--- src/rtl/stream_mux_rr_pkg.sv ---
// Shared types and helpers for the registered N-to-1 stream multiplexer.
// Holds the output-register fill state and the pointer wrap helper.
package stream_mux_rr_pkg;

  typedef enum logic {
    ST_EMPTY = 1'b0,
    ST_FULL  = 1'b1
  } fill_t;

  function automatic int unsigned wrap_inc(
    input int unsigned g,
    input int unsigned n
  );
    return (g == n - 1) ? 32'd0 : g + 32'd1;
  endfunction

endpackage

--- src/rtl/stream_mux_rr_arbiter.sv ---
// Combinational rotate-priority scan: first requester at or after ptr.
// Wraps modulo NUM_CH, so non-power-of-two channel counts work.
module rr_arbiter #(
  parameter  int NUM_CH = 8,
  localparam int SEL_W  = $clog2(NUM_CH)
) (
  input  logic [NUM_CH-1:0] req,
  input  logic [SEL_W-1:0]  ptr,
  output logic [SEL_W-1:0]  grant,
  output logic              grant_vld
);

  int idx;

  always_comb begin
    grant     = '0;
    grant_vld = 1'b0;
    idx       = 0;
    for (int k = 0; k < NUM_CH; k++) begin
      idx = int'(ptr) + k;
      if (idx >= NUM_CH) idx = idx - NUM_CH;
      if (!grant_vld && req[idx[SEL_W-1:0]]) begin
        grant     = idx[SEL_W-1:0];
        grant_vld = 1'b1;
      end
    end
  end

endmodule

--- src/rtl/stream_mux_rr.sv ---
// Registered N-to-1 stream mux, static-select or round-robin grant.
// One output register with full-throughput valid/ready handshake.
module stream_mux_rr
  import stream_mux_rr_pkg::*;
#(
  parameter  int NUM_CH = 8,
  parameter  int WIDTH  = 8,
  localparam int SEL_W  = $clog2(NUM_CH)
) (
  input  logic                    clk,
  input  logic                    rst_n,
  input  logic                    mode,
  input  logic [SEL_W-1:0]        sel,
  input  logic [NUM_CH-1:0]       in_valid,
  input  logic [NUM_CH*WIDTH-1:0] in_data,
  output logic [NUM_CH-1:0]       in_ready,
  output logic                    out_valid,
  output logic [WIDTH-1:0]        out_data,
  output logic [SEL_W-1:0]        out_ch,
  input  logic                    out_ready
);

  fill_t             state_q;
  fill_t             state_d;
  logic [SEL_W-1:0]  rr_ptr;
  logic [SEL_W-1:0]  rr_grant;
  logic              rr_vld;
  logic [NUM_CH-1:0] sel_req;
  logic              s_vld;
  logic [SEL_W-1:0]  grant;
  logic              grant_vld;
  logic              load;
  logic              xfer;

  rr_arbiter #(
    .NUM_CH (NUM_CH)
  ) u_arb (
    .req       (in_valid),
    .ptr       (rr_ptr),
    .grant     (rr_grant),
    .grant_vld (rr_vld)
  );

  // Shift keeps out-of-range sel values from indexing past in_valid.
  assign sel_req   = in_valid >> sel;
  assign s_vld     = (int'(sel) < NUM_CH) && sel_req[0];

  assign grant     = mode ? rr_grant : sel;
  assign grant_vld = mode ? rr_vld : s_vld;

  assign out_valid = (state_q == ST_FULL);
  assign load      = !out_valid || out_ready;
  assign xfer      = load && grant_vld;
  assign in_ready  = xfer ? (NUM_CH'(1) << grant) : '0;

  always_comb begin
    state_d = state_q;
    if (load) state_d = grant_vld ? ST_FULL : ST_EMPTY;
  end

  always_ff @(posedge clk or negedge rst_n) begin
    if (!rst_n) state_q <= ST_EMPTY;
    else        state_q <= state_d;
  end

  always_ff @(posedge clk or negedge rst_n) begin
    if (!rst_n) begin
      out_data <= '0;
      out_ch   <= '0;
      rr_ptr   <= '0;
    end else if (xfer) begin
      out_data <= in_data[int'(grant)*WIDTH +: WIDTH];
      out_ch   <= grant;
      if (mode) rr_ptr <= SEL_W'(wrap_inc(32'(grant), NUM_CH));
    end
  end

endmodule
--- config.mk ---
export PLATFORM = asap7
export DESIGN_NAME = stream_mux_rr
export DESIGN_NICKNAME = d
export VERILOG_FILES = /design/src/rtl/stream_mux_rr_pkg.sv /design/src/rtl/stream_mux_rr_arbiter.sv /design/src/rtl/stream_mux_rr.sv
export SDC_FILE = /design/constraint.sdc
export NUM_CORES = 1
export LEC_CHECK = 0
export ABC_AREA = 1
export BUFFER_PORTS_ARGS = -buffer_cell BUFx2_ASAP7_75t_R
export CAP_MARGIN = 15
export CELL_PAD_IN_SITES_DETAIL_PLACEMENT = 1
export CELL_PAD_IN_SITES_GLOBAL_PLACEMENT = 1
export CORE_MARGIN = 1
export CORE_UTILIZATION = 25
export CORNER = TC
export CTS_CLUSTER_SIZE = 14
export DETAILED_ROUTE_END_ITERATION = 12
export PLACE_DENSITY_LB_ADDON = 0.1
export SLEW_MARGIN = 20
export SYNTH_ARGS = -nofsm -noshare
export SYNTH_HDL_FRONTEND = slang
export SYNTH_HIERARCHICAL = 1
export SYNTH_MINIMUM_KEEP_SIZE = 0
export SYNTH_SLANG_ARGS = --single-unit
--- constraint.sdc ---
# times in ps, capacitances in fF
create_clock -name clk -period 1300 [get_ports clk]
set_input_delay 0 -clock clk [delete_from_list [all_inputs] [get_ports clk]]
set_output_delay 0 -clock clk [all_outputs]
set_load 1 [all_outputs]
# Word level (Yosys, flattened, before mapping)
# Cells that the tools add are included.
word_totals:
  regBits: 15
  inputBits: 79
  output_inout_bits: 20
  elab_cells: 103
op_classes:
  addsub: 16
  magnitude_cmp: 16
  n_eq_ne: 1
  shifts: 3
  n_mux: 45
  reduce_logical: 18
ops:
  columns: ["cell", "count"]
  rows:
  - ["variable part select 64 x 7 -> 8 bit", 1]
  - ["2-to-1 mux 3 bit", 18]
  - ["< comparator 3 x 4 -> 1 bit (second input constant)", 8]
  - [">= comparator 4 bit (second input constant)", 7]
  - ["binary-select mux 1 bit (select 3 bit)", 8]
  - ["subtractor 3 x 1 -> 3 bit (second input constant)", 8]
  - ["2-to-1 mux 1 bit", 18]
  - ["adder 3 x 3 -> 4 bit (second input constant)", 4]
  - ["adder 3 x 2 -> 4 bit (second input constant)", 2]
  - ["logical AND 1 bit", 8]
  - ["zero test 1 bit", 8]
  - ["2-to-1 mux 8 bit", 1]
  - ["<< shifter 1 x 3 -> 8 bit (first input constant)", 1]
  - ["right shift 8 x 3 -> 1 bit", 1]
  - ["adder 3 x 1 -> 4 bit (second input constant)", 1]
  - [">= comparator 3 x 4 -> 1 bit (second input constant)", 1]
  - ["adder 3 x 1 -> 3 bit (second input constant)", 1]
  - ["== test 3 bit (second input constant)", 1]
  - ["AND reduction 2 bit", 1]
  - ["logical OR 1 bit", 1]

# Logic depth before layout (Yosys ltp)
# Gate-level depths: netlist (run 1).
depth:
  word_depth: 29
  ltp_mapped: 25
  mapped_depth_nobuf: 22

# Modules after synthesis
# The synthesis (run 1) kept the hierarchy.
by_module_without_submodules:
  columns: ["module", "n_inst", "cells_per_inst", "area_each_um2", "seq_area_each_um2"]
  rows:
  - ["stream_mux_rr", 1, 297, 30.851, 5.686]
  - ["rr_arbiter", 1, 150, 16.082, 0.000]

# Worst setup path after synthesis (run 1)
# No wires, ideal clock.
synth_timing:
  path_type: "reg-to-reg"
  start: "register rr_ptr[0]"
  end: "register out_data[6]"
  setup_ps: 28.4
  arrival_ps: 484.0
  required_time_ps: 1271.6
  setup_slack_ps: 787.6
  path_stages_with_launch: 23
  path_buffers: 3
  period_less_slack_ps: 512.4
  cell_sequence: "DFFASRHQNx1 INVx1 BUFx12f BUFx12f NAND2x1 AOI21x1 OAI21x1 NAND2x2 INVx2 NAND3x2 NOR3x2 NAND2x2 NOR2x1 NAND3x1 NAND2x2 NAND2x1 NAND2x2 BUFx6f NOR2x1 OAI21x1 AOI21x1 NOR2x1 OAI21x1"
synth_via:
  elab_chain_cells: 28
  word_cells_on_any_way: 81
  classes_between: "add/sub (15); order compare (8); shift (1); mux (42); reduce/logical (15)"
synth_lines:
  columns: ["element", "line", "source"]
  rows:
  - ["from (decl)", "stream_mux_rr.sv:25", "logic [SEL_W-1:0] rr_ptr;"]
  - ["from (signal assigned)", "stream_mux_rr.sv:74", "if (mode) rr_ptr <= SEL_W'(wrap_inc(32'(grant), NUM_CH));"]
  - ["parallel branches: the longest is 25 deep, another holds adder 3 x 1 -> 4 bit", null, null]
  - ["2-to-1 mux 3 bit (*)", "stream_mux_rr_arbiter.sv:22", "if (!grant_vld && req[idx[SEL_W-1:0]]) begin"]
  - ["net rr_grant[0]", "stream_mux_rr.sv:26", "logic [SEL_W-1:0] rr_grant;"]
  - ["2-to-1 mux 3 bit (*)", "stream_mux_rr.sv:48", "assign grant = mode ? rr_grant : sel;"]
  - ["variable part select 64 x 7 -> 8 bit (*)", "stream_mux_rr.sv:72", "out_data <= in_data[int'(grant)*WIDTH +: WIDTH];"]
  - ["to (signal assigned)", "stream_mux_rr.sv:72", null]
  - ["to (decl)", "stream_mux_rr.sv:18", "output logic [WIDTH-1:0] out_data,"]
# Mark *: on every way through the listed nets, which the timed path passes. The select of a mux whose other input is x is not followed.
# A chain may end at the register's enable or synchronous reset.

# Worst setup path after layout (run 1)
layout_timing:
  start: "register rr_ptr[0]"
  end: "output in_ready[4]"
layout_via:
  elab_chain_cells: 29
  word_cells_on_any_way: 82
  classes_between: "add/sub (15); order compare (8); shift (1); mux (43); reduce/logical (15)"
layout_lines:
  columns: ["element", "line", "source"]
  rows:
  - ["parallel branches: the longest is 25 deep, another holds adder 3 x 1 -> 4 bit", null, null]
  - ["2-to-1 mux 3 bit (*)", "stream_mux_rr_arbiter.sv:22", null]
  - ["net rr_grant[0]", "stream_mux_rr.sv:26", null]
  - ["2-to-1 mux 3 bit (*)", "stream_mux_rr.sv:48", null]
  - ["<< shifter 1 x 3 -> 8 bit (*)", "stream_mux_rr.sv:54", "assign in_ready = xfer ? (NUM_CH'(1) << grant) : '0;"]
  - ["2-to-1 mux 8 bit (*)", "stream_mux_rr.sv:54", null]
  - ["to (decl)", "stream_mux_rr.sv:16", "output logic [NUM_CH-1:0] in_ready,"]
# Marks and branches as above.

==> results of run 1 <==
-- routing by layer --
metal / up-vias / wire length [µm]
M6: 0 / 0
M7: - / 0
M3: 146 / 559
M4: 51 / 74
M5: 0 / 57
M2: 1948 / 539
M1: 1588 / -
-- worst max-delay path, stage by stage, from the launching register on --
cell and delay, ps:
DFFASRHQNx1 67, INVx1 101, INVx6 45, NAND2x1 33, AOI21x1 19, OAI21x1 27
NAND2x2 24, INVx2 17, NAND3x2 18, NOR3x2 26, NAND3x1 20, NOR2x1 15
NOR2x1 19, NAND2x2 15, NAND2x1 10, BUFx3 55, NAND2x2 92, INVx2 35
NAND2x1 34, NOR3x1 23, BUFx2 30
-- Yosys cell counts (3+ instances only) --
cell type and n:
BUFx6f 5, INVx1 74, OAI21x1 65, NAND2x2 9
OR3x1 3, DFFASRHQNx1 15, BUFx2 10, NAND3x1 8
NOR3x1 7, INVx2 8, AOI21x1 55, AND2x2 8
AND3x1 28, NOR2x2 3, OA21x2 5, BUFx3 7
NOR2x1 68, NAND2x1 43, XOR2x2 4, AO21x1 9
BUFx12f 3
-- per-stage QoR --
stage / instances / hold WS, ps / cell area [µm²] / util (%)
after CTS: 644 / 0.530 / 55.7 / 30.2
after detailed placement: 636 / 10.4 / 54.9 / 29.8
after global placement: 636 / 11.4 / 54.9 / 29.8
after floorplan: 461 / -21.2 / 47.5 / -
final: 644 / 0.571 / 55.7 / 30.2
after global routing: 644 / 2.69 / 55.7 / 30.2
-- how the worst min path moves through the flow --
stage          slack [ps]  cells after the start          end   from
4_1_cts               0.5                      4  out_data[7]  rst_n
2_1_floorplan         -21                      0    out_ch[0]  rst_n
3_5_place_dp           10                      1    out_ch[2]  rst_n
5_1_grt                 3                      4  out_data[3]  rst_n
6_report              0.6                      4    out_ch[1]  rst_n
3_3_place_gp           11                      1    out_ch[2]  rst_n
-- registers in the layout, indices dropped and copies added (netlist names) --
register   cells
rr_ptr         3
out_ch         3
out_valid      1
out_data       8
-- timing repair --
action,in CTS,in global routing
gates resized for setup,0,0
endpoints found under the hold margin,16,0
hold buffers,4,0
-- area by class of cell --
type | instances | share of cell area, %
Clock buffer | 4 | 0.916
Tap cell | 100 | 5.24
Sequential cell | 15 | 10.2
Inverter | 85 | 7.12
Multi-Input combinational cell | 320 | 61.5
Tie cell | 15 | 1.18
Timing Repair Buffer | 105 | 13.8
-- cells by family (layout without fill, tap and decap cells) --
logic type / count (synthesis) / after routing / share of synthesized area [%]
AND/OR/NAND/NOR: 180 / 180 / 38.4
AO/OA/AOI/OAI: 134 / 134 / 32.6
buffers and inverters: 111 / 194 / 14.8
flip-flops: 15 / 15 / 12.1
XOR/XNOR: 6 / 6 / 2.05
other: 1 / 15 / 0.0932
==> qor.yml, run 1 <==
cts_max_level: 1
pin_count: 99
syn-mean-instance-area_um2: 0.105
async_flop_share_pct: 100
critPathArrivalTime_ps: 801
routedWlPerCell_um: 1.91
required_ps: 1300
drive_above_1_share_pct: 28.3
post-route-min-period_ps: 801
grt.total_usage_pct: 6.14
core-area_um2: 184
m3_usage_pct: 11.9
place.detailed.hpwl_um: 1070
synth_cells: 447
reg2reg_to: "rr_ptr[2]"
clk_pin_slew_ps: 20
cts_buffers: 3
synth.distinct_cells: 29
place_ws_ps: 557
detail-route-antenna-nets: 0
setup_viol: 0
die-area_um2: 247
netlist.area_leader.share_pct: 16.2
grt_pass1_wl_um: 1940
max-cap-violations: 0
synth_area_um2: 46.9
vias: 3733
final_common_cell: "BUFx2"
cts_num_sinks: 15
yosysSeqAreaShare_pct: 12.1
relSlewSlack_pct: 34.4
grt_overflow: 0
gp_congestion: 0.541
fp.dieW_um: 15.7
rsz0062_at_grt: "false"
final_cell_mix: "102 x BUFx2, 74 x INVx1, 68 x NOR2x1, 65 x OAI21x1, 55 x AOI21x1"
fin_skew_ps: 2.71
worst_pin_slew_ps: 210
nets: 624
clock_latency_ps: 50
tritoncts: "built"
outcome: "completed"
seqCellArea_um2: 5.69
hp-class: "primary input to async pin"
max_freq_ghz: 1.25
rr_startpoint: "rr_ptr[0]"
worst_setup_path_end_kind: "output port"
post-route-period-util_pct: 61.6
gr-usage-m2_pct: 14.7
setup-tns-final_ps: 0
grt_max_degree: 42
crit_fanout: 41
worst_setup_path_start_kind: "register"
io_buffer_count: 98
critical_path_class: "register to output port"
use_m4_pct: 1.59
drv_slew: 0
drt_pass1_iterations: 2
post-cts-setup-buffers: 0
diodes: 0
ys_ff_latch: 15
synthFlopType: "DFFASRHQNx1"
synthToLayoutAreaGrowth_pct: 18.7
finalHoldViolCount: 0
rr_worst_depth: 21
synth_area_leaders: "OAI21x1 16%, AOI21x1 14%, NOR2x1 13%"
rows: 50
fp.dieH_um: 15.7
fin_ws_ps: 499
grt_pass1_vias: 3856
drt-total-wl_um: 1230
yosys_warnings: 33
first_iter_violations: 47
cts_max_path_buffers: 2
yosys.area.top_type: "OAI21x1"
via_per_inst: 5.80
drc_errors: 0
r2r_slack_ps: 552
fillers: 1177
multi_input_area_um2: 34.3
crit_path_end: "in_ready[4]"
cp-startpoint: "rr_ptr[0]"
top_usage_layer: "M2"
root_buffer: "BUFx4"
initial_utilization_pct: 25.4
Power of run 1 is left out: the tool's default activity adds up to more than one toggle a clock period on the data nets, which glitch-free logic cannot reach.
==> run 2: changes to the inputs <==
==> constraint.sdc (replaced) <==
# times in ps, capacitances in fF
create_clock -name clk -period 774 [get_ports clk]
set_input_delay 0 -clock clk [delete_from_list [all_inputs] [get_ports clk]]
set_output_delay 0 -clock clk [all_outputs]
set_load 1 [all_outputs]
==> run 2 against run 1 <==
Compared with the run above:
- flip-flop and latch count is the same
- highest routed layer unchanged
- setup slack lost 400 ps
- critical path depth decreased by 1
- register-to-register slack got worse by 430 ps
- critical path type unchanged
- global-route usage up 0.35 points
- via count is 2.9% higher
==> qor.yml, run 2 (synthesized netlist as in run 1, its figures left out) <==
outcome: "completed"  # unchanged
root_buffer: "BUFx4"  # unchanged
core-area_um2: 184  # unchanged
rr_worst_depth: 20  # was 21
post-route-min-period_ps: 678
cts_num_sinks: 15  # unchanged
gp_congestion: 0.551  # was 0.541
grt_pass1_wl_um: 2050  # was 1940 µm
grt_max_degree: 42  # unchanged
max-cap-violations: 0  # unchanged
max_freq_ghz: 1.48
die-area_um2: 247  # unchanged
drt_pass1_iterations: 3  # was 2
grt_overflow: 0  # unchanged
via_per_inst: 5.94  # was 5.80
cts_max_level: 1  # unchanged
worst_setup_path_start_kind: "register"  # unchanged
post_cts_resize_count: 0  # unchanged
critPathArrivalTime_ps: 678  # was 801 ps
top_register: "out_data"  # unchanged
nets: 627  # was 624
cts_max_path_buffers: 2  # unchanged
grt.total_usage_pct: 6.49  # was 6.14%
clock_latency_ps: 50  # about the same
rr_startpoint: "rr_ptr[0]"  # unchanged
setup_viol: 0  # unchanged
relSlewSlack_pct: 36.4  # was 34.4%
place.detailed.hpwl_um: 1120  # was 1070 µm
cts_buffers: 3  # unchanged
diodes: 0  # unchanged
final_cell_count_no_fill: 647  # was 644
fin_skew_ps: 1.61  # was 2.71 ps
post-route-period-util_pct: 87.6
final_common_cell: "BUFx2"  # unchanged
required_ps: 774  # was 1300 ps
grt_pass1_vias: 3999  # was 3856
clk_pin_slew_ps: 19  # was 20 ps
final_cell_mix: "103 x BUFx2, 74 x INVx1, 68 x NOR2x1, 65 x OAI21x1, 55 x AOI21x1"  # was 102 x BUFx2, 74 x INVx1, 68 x NOR2x1, 65 x OAI21x1, 55 x AOI21x1
crit_fanout: 19  # was 41
fp.dieW_um: 15.7  # unchanged
routedWlPerCell_um: 2.00  # was 1.91 µm
first_iter_violations: 46  # was 47
tritoncts: "built"  # unchanged
fp.dieH_um: 15.7  # unchanged
rows: 50  # unchanged
drt-total-wl_um: 1290  # was 1230 µm
crit_path_end: "in_ready[4]"  # unchanged
reg2reg_to: "out_data[2]"  # was rr_ptr[2]
drc_errors: 0  # unchanged
detail-route-antenna-nets: 0  # unchanged
worst_setup_path_end_kind: "output port"  # unchanged
worst_pin_slew_ps: 204  # was 210 ps
rsz0062_at_grt: "false"  # unchanged
initial_utilization_pct: 25.4  # unchanged
vias: 3840  # was 3733
top_regs: "out_data: 8 flops, out_ch: 3 flops, rr_ptr: 3 flops"  # unchanged
dp.cells: 638  # was 636
io_buffer_count: 98  # unchanged
r2r_slack_ps: 119  # was 552 ps
largest_reg_flops: 8  # unchanged
finalHoldViolCount: 0  # unchanged
synthToLayoutAreaGrowth_pct: 19.3  # was 18.7%
drv_slew: 0  # unchanged
cp-startpoint: "rr_ptr[0]"  # unchanged
critical_path_class: "register to output port"  # unchanged
setup-tns-final_ps: 0  # unchanged
drive_above_1_share_pct: 28.7  # was 28.3%
pin_count: 99  # unchanged
hp-class: "primary input to register"  # was primary input to async pin
-- run 2: changes by cell type in the layout (fill, tap and decap cells not counted) --
cell,previous run,this run
BUFx3,3,4
BUFx6f,0,1
BUFx2,102,103
-- run 2: critical path: stages, from the launching register on --
cell         delay [ps]
DFFASRHQNx1          65
INVx1                83
INVx6                42
NAND2x1              30
AOI21x1              18
OAI21x1              28
NAND2x2              23
INVx2                17
NAND3x2              17
NOR3x2               25
NAND2x2              13
NOR2x1               19
NAND3x1              18
NAND2x2              18
NAND2x1              17
NAND2x2              60
INVx2                40
NAND2x1              34
NOR3x1               22
BUFx2                30
-- run 2: per-stage QoR --
step	util (%)	cell area (µm²)	setup slack, ps	hold slack [ps]
2_1_floorplan	-	47.5	262	-21.2
3_3_place_gp	29.9	55.1	122	11.3
3_5_place_dp	29.9	55.1	112	11.2
4_1_cts	30.4	56.0	87.9	7.73
5_1_grt	30.4	56.0	57.0	9.21
6_report	30.4	56.0	96.1	8.27
-- run 2: per-layer routing --
| metal | vias up | global-route usage, % | wire length, µm |
|---|---|---|---|
| M7 | - | 0 | 0 |
| M3 | 144 | 12.8 | 597 |
| M6 | 0 | 0 | 0 |
| M4 | 52 | 1.33 | 62 |
| M1 | 1593 | - | - |
| M5 | 0 | 1.68 | 55 |
| M2 | 2051 | 15.6 | 577 |
-- run 2: worst min path at each step --
stage                startpoint          end  slack [ps]  cells past startpoint
floorplan                 rst_n    out_ch[0]         -21                      0
global placement          rst_n    out_ch[2]          11                      1
detailed placement        rst_n    out_ch[2]          11                      1
CTS                 in_data[46]  out_data[6]           8                      6
global route        in_data[46]  out_data[6]           9                      6
finish                out_ready    out_valid           8                      4
-- run 2: repair_timing --
action	CTS	global route
hold endpoints to repair	16	0
hold buffers	5	0
setup buffers	0	0
endpoints found under the setup margin	0	0
-- run 2: cell type report --
| type | instances | area [µm²] |
|---|---|---|
| well taps | 100 | 2.92 |
| flip-flops and latches | 15 | 5.69 |
| repair buffers | 108 | 8.00 |
| tie cells | 15 | 0.656 |
| multi-input cells | 320 | 34.3 |
| fillers | 1171 | 128 |
| inverters | 85 | 3.97 |
| clock buffers | 4 | 0.510 |
Power of run 2 is left out for the same reason.
==> run 3: changes to the inputs <==
--- a/config.mk
+++ b/config.mk
@@ -6,11 +6,11 @@
 export NUM_CORES = 1
 export LEC_CHECK = 0
 export ABC_AREA = 1
-export BUFFER_PORTS_ARGS = -buffer_cell BUFx2_ASAP7_75t_R
+export BUFFER_PORTS_ARGS = -buffer_cell BUFx4_ASAP7_75t_R
 export CAP_MARGIN = 15
 export CELL_PAD_IN_SITES_DETAIL_PLACEMENT = 1
 export CELL_PAD_IN_SITES_GLOBAL_PLACEMENT = 1
-export CORE_MARGIN = 1
+export CORE_MARGIN = 2.5
 export CORE_UTILIZATION = 25
 export CORNER = TC
 export CTS_CLUSTER_SIZE = 14
==> run 3 against run 2 <==
Compared with the run above:
- die area is 42% higher
- critical path type unchanged
- register-to-register slack better by 7 ps
- global-route usage is 1.7 points lower
- highest routed layer unchanged
- count of clock-buffer cells in the layout stayed put
- design area is 4.3% higher
- final cell count is 0.46% lower
- wire length is 7.6% higher
- non-clock buffer count is 3 lower
- sequential share of layout area is 0.42 points lower
==> qor.yml, run 3 (synthesized netlist as in run 1, its figures left out) <==
max-cap-violations: 0  # unchanged
place.detailed.hpwl_um: 1220  # was 1120 µm
gp_congestion: 0.533  # was 0.551
multi_input_area_um2: 34.3  # unchanged
required_ps: 774  # about the same
finalHoldViolCount: 0  # unchanged
grt_pass1_vias: 3785  # was 3999
use_m4_pct: 3.27  # was 1.33%
drc_errors: 0  # unchanged
seqCellArea_um2: 5.69  # unchanged
relSlewSlack_pct: 35.7  # was 36.4%
cts.hold.buffers_added: 4  # was 5
via_per_inst: 5.89  # was 5.94
drt-total-wl_um: 1390  # was 1290 µm
core-area_um2: 184  # unchanged
diodes: 0  # unchanged
post_cts_resize_count: 0  # unchanged
hp-class: "primary input to async pin"  # was primary input to register
place_area_um2: 57.8  # was 55.1 µm²
drt_pass1_iterations: 4  # was 3
cts_buffers: 3  # unchanged
worst_setup_path_end_kind: "output port"  # unchanged
critical_path_class: "register to output port"  # unchanged
io_buffer_count: 98  # unchanged
worst_pin_slew_ps: 206  # was 204 ps
root_buffer: "BUFx4"  # unchanged
nets: 624  # was 627
outcome: "completed"  # unchanged
setup_viol: 0  # unchanged
initial_utilization_pct: 25.4  # unchanged
fin_ws_ps: 81.8  # was 96.1 ps
vias: 3794  # was 3840
grt_max_degree: 42  # unchanged
drive_above_1_share_pct: 28.3  # was 28.7%
rsz0062_at_grt: "false"  # unchanged
top_register: "out_data"  # unchanged
finalInstanceArea_um2: 58.4  # was 56.0 µm²
post-route-period-util_pct: 89.4  # was 87.6%
path_cells: "INVx1, XNOR2x2, NAND2x1, AOI21x1, NOR2x2, NOR2x1, NAND2x1, AND3x1, OAI21x1, AO21x1, AO21x1, INVx1, NOR3x1, BUFx4"  # was INVx1, INVx6, NAND2x1, AOI21x1, OAI21x1, NAND2x2, INVx2, NAND3x2, NOR3x2, NAND2x2, NOR2x1, NAND3x1, NAND2x2, NAND2x1, NAND2x2, INVx2, NAND2x1, NOR3x1, BUFx2
gr-usage-m2_pct: 9.84  # was 15.6%
slowest_stage: "INVx1"  # unchanged
cts_max_path_buffers: 2  # unchanged
cpPeakStageDelay_ps: 117  # was 83 ps
detail-route-antenna-nets: 0  # unchanged
max_freq_ghz: 1.44  # was 1.48 GHz
clk_pin_slew_ps: 19  # about the same
cts_max_level: 1  # unchanged
cts_num_sinks: 15  # unchanged
top_regs: "out_data: 8 flops, out_ch: 3 flops, rr_ptr: 3 flops"  # unchanged
largest_reg_flops: 8  # unchanged
pin_count: 99  # unchanged
fp.dieH_um: 18.7  # was 15.7 µm
drv_slew: 0  # unchanged
fin_skew_ps: 1.59  # was 1.61 ps
grt.total_usage_pct: 4.81  # was 6.49%
fillers: 1148  # was 1171
fp.dieW_um: 18.7  # was 15.7 µm
tritoncts: "built"  # unchanged
clock_latency_ps: 50  # about the same
m3_usage_pct: 8.65  # was 12.8%
top_usage_layer: "M2"  # unchanged
synthToLayoutAreaGrowth_pct: 24.5  # was 19.3%
hold_ws_ps: 5.64  # was 8.27 ps
crit_fanout: 14  # was 19
worst_setup_path_start_kind: "register"  # unchanged
die-area_um2: 350  # was 247 µm²
post-cts-setup-buffers: 0  # unchanged
final_cell_mix: "101 x BUFx4, 74 x INVx1, 68 x NOR2x1, 65 x OAI21x1, 55 x AOI21x1"  # was 103 x BUFx2, 74 x INVx1, 68 x NOR2x1, 65 x OAI21x1, 55 x AOI21x1
grt_overflow: 0  # unchanged
place_ws_ps: 118  # was 112 ps
setup-tns-final_ps: 0  # unchanged
grt_pass1_wl_um: 2120  # was 2050 µm
routedWlPerCell_um: 2.16  # was 2.00 µm
post-route-min-period_ps: 692  # was 678 ps
final_common_cell: "BUFx4"  # was BUFx2
rows: 50  # unchanged
first_iter_violations: 46  # unchanged
critPathArrivalTime_ps: 692  # was 678 ps
## run 3: cell types whose count changed in the layout (fill, tap and decap cells not counted), sizes merged
cell and delta:
BUF -3
## run 3: layout make-up
| class | instances | share of cell area [%] |
|---|---|---|
| inverters | 85 | 6.79 |
| flip-flops and latches | 15 | 9.73 |
| well taps | 100 | 4.99 |
| multi-input cells | 320 | 58.6 |
| repair buffers | 105 | 18.1 |
| tie cells | 15 | 1.12 |
| clock buffers | 4 | 0.649 |
## run 3: worst paths after layout
| path | slack [ps] | endpoint | startpoint | depth (start not counted) |
|---|---|---|---|---|
| hold / removal | 6 | out_data[6] | rst_n | 4 |
| max in group asynchronous | 747 | out_data[1] | rst_n | 4 |
| hold reg to reg | 72 | out_ch[1] | out_ch[1] | 3 |
| setup / recovery | 82 | in_ready[4] | rr_ptr[1] | 14 |
| min in group clk | 8 | out_valid | out_ready | 4 |
| setup reg to reg | 126 | out_data[5] | rr_ptr[1] | 19 |
## run 3: layer usage
layer	share of wire, %	up-vias	wire [µm]
M1	-	1588	-
M2	38	1987	527
M3	42	164	590
M4	13	55	174
M5	7.1	0	99
M6	0	0	0
M7	0	-	0
## run 3: critical path, delay by kind of cell (launching register included)
| family | cells | cell delay [ps] |
|---|---|---|
| buffers and inverters | 3 | 224 |
| and+or+nand+nor | 6 | 151 |
| AOI/OAI and AO/OA | 4 | 127 |
| xor gates and xnor gates | 1 | 71 |
| DFF | 1 | 57 |
## run 3: stage by stage
step | cells | utilization, %
floorplan | 461 | -
global placement | 636 | 31.3
detailed placement | 636 | 31.3
CTS | 644 | 31.7
global route | 644 | 31.7
finish | 644 | 31.7
Power of run 3 is left out for the same reason.
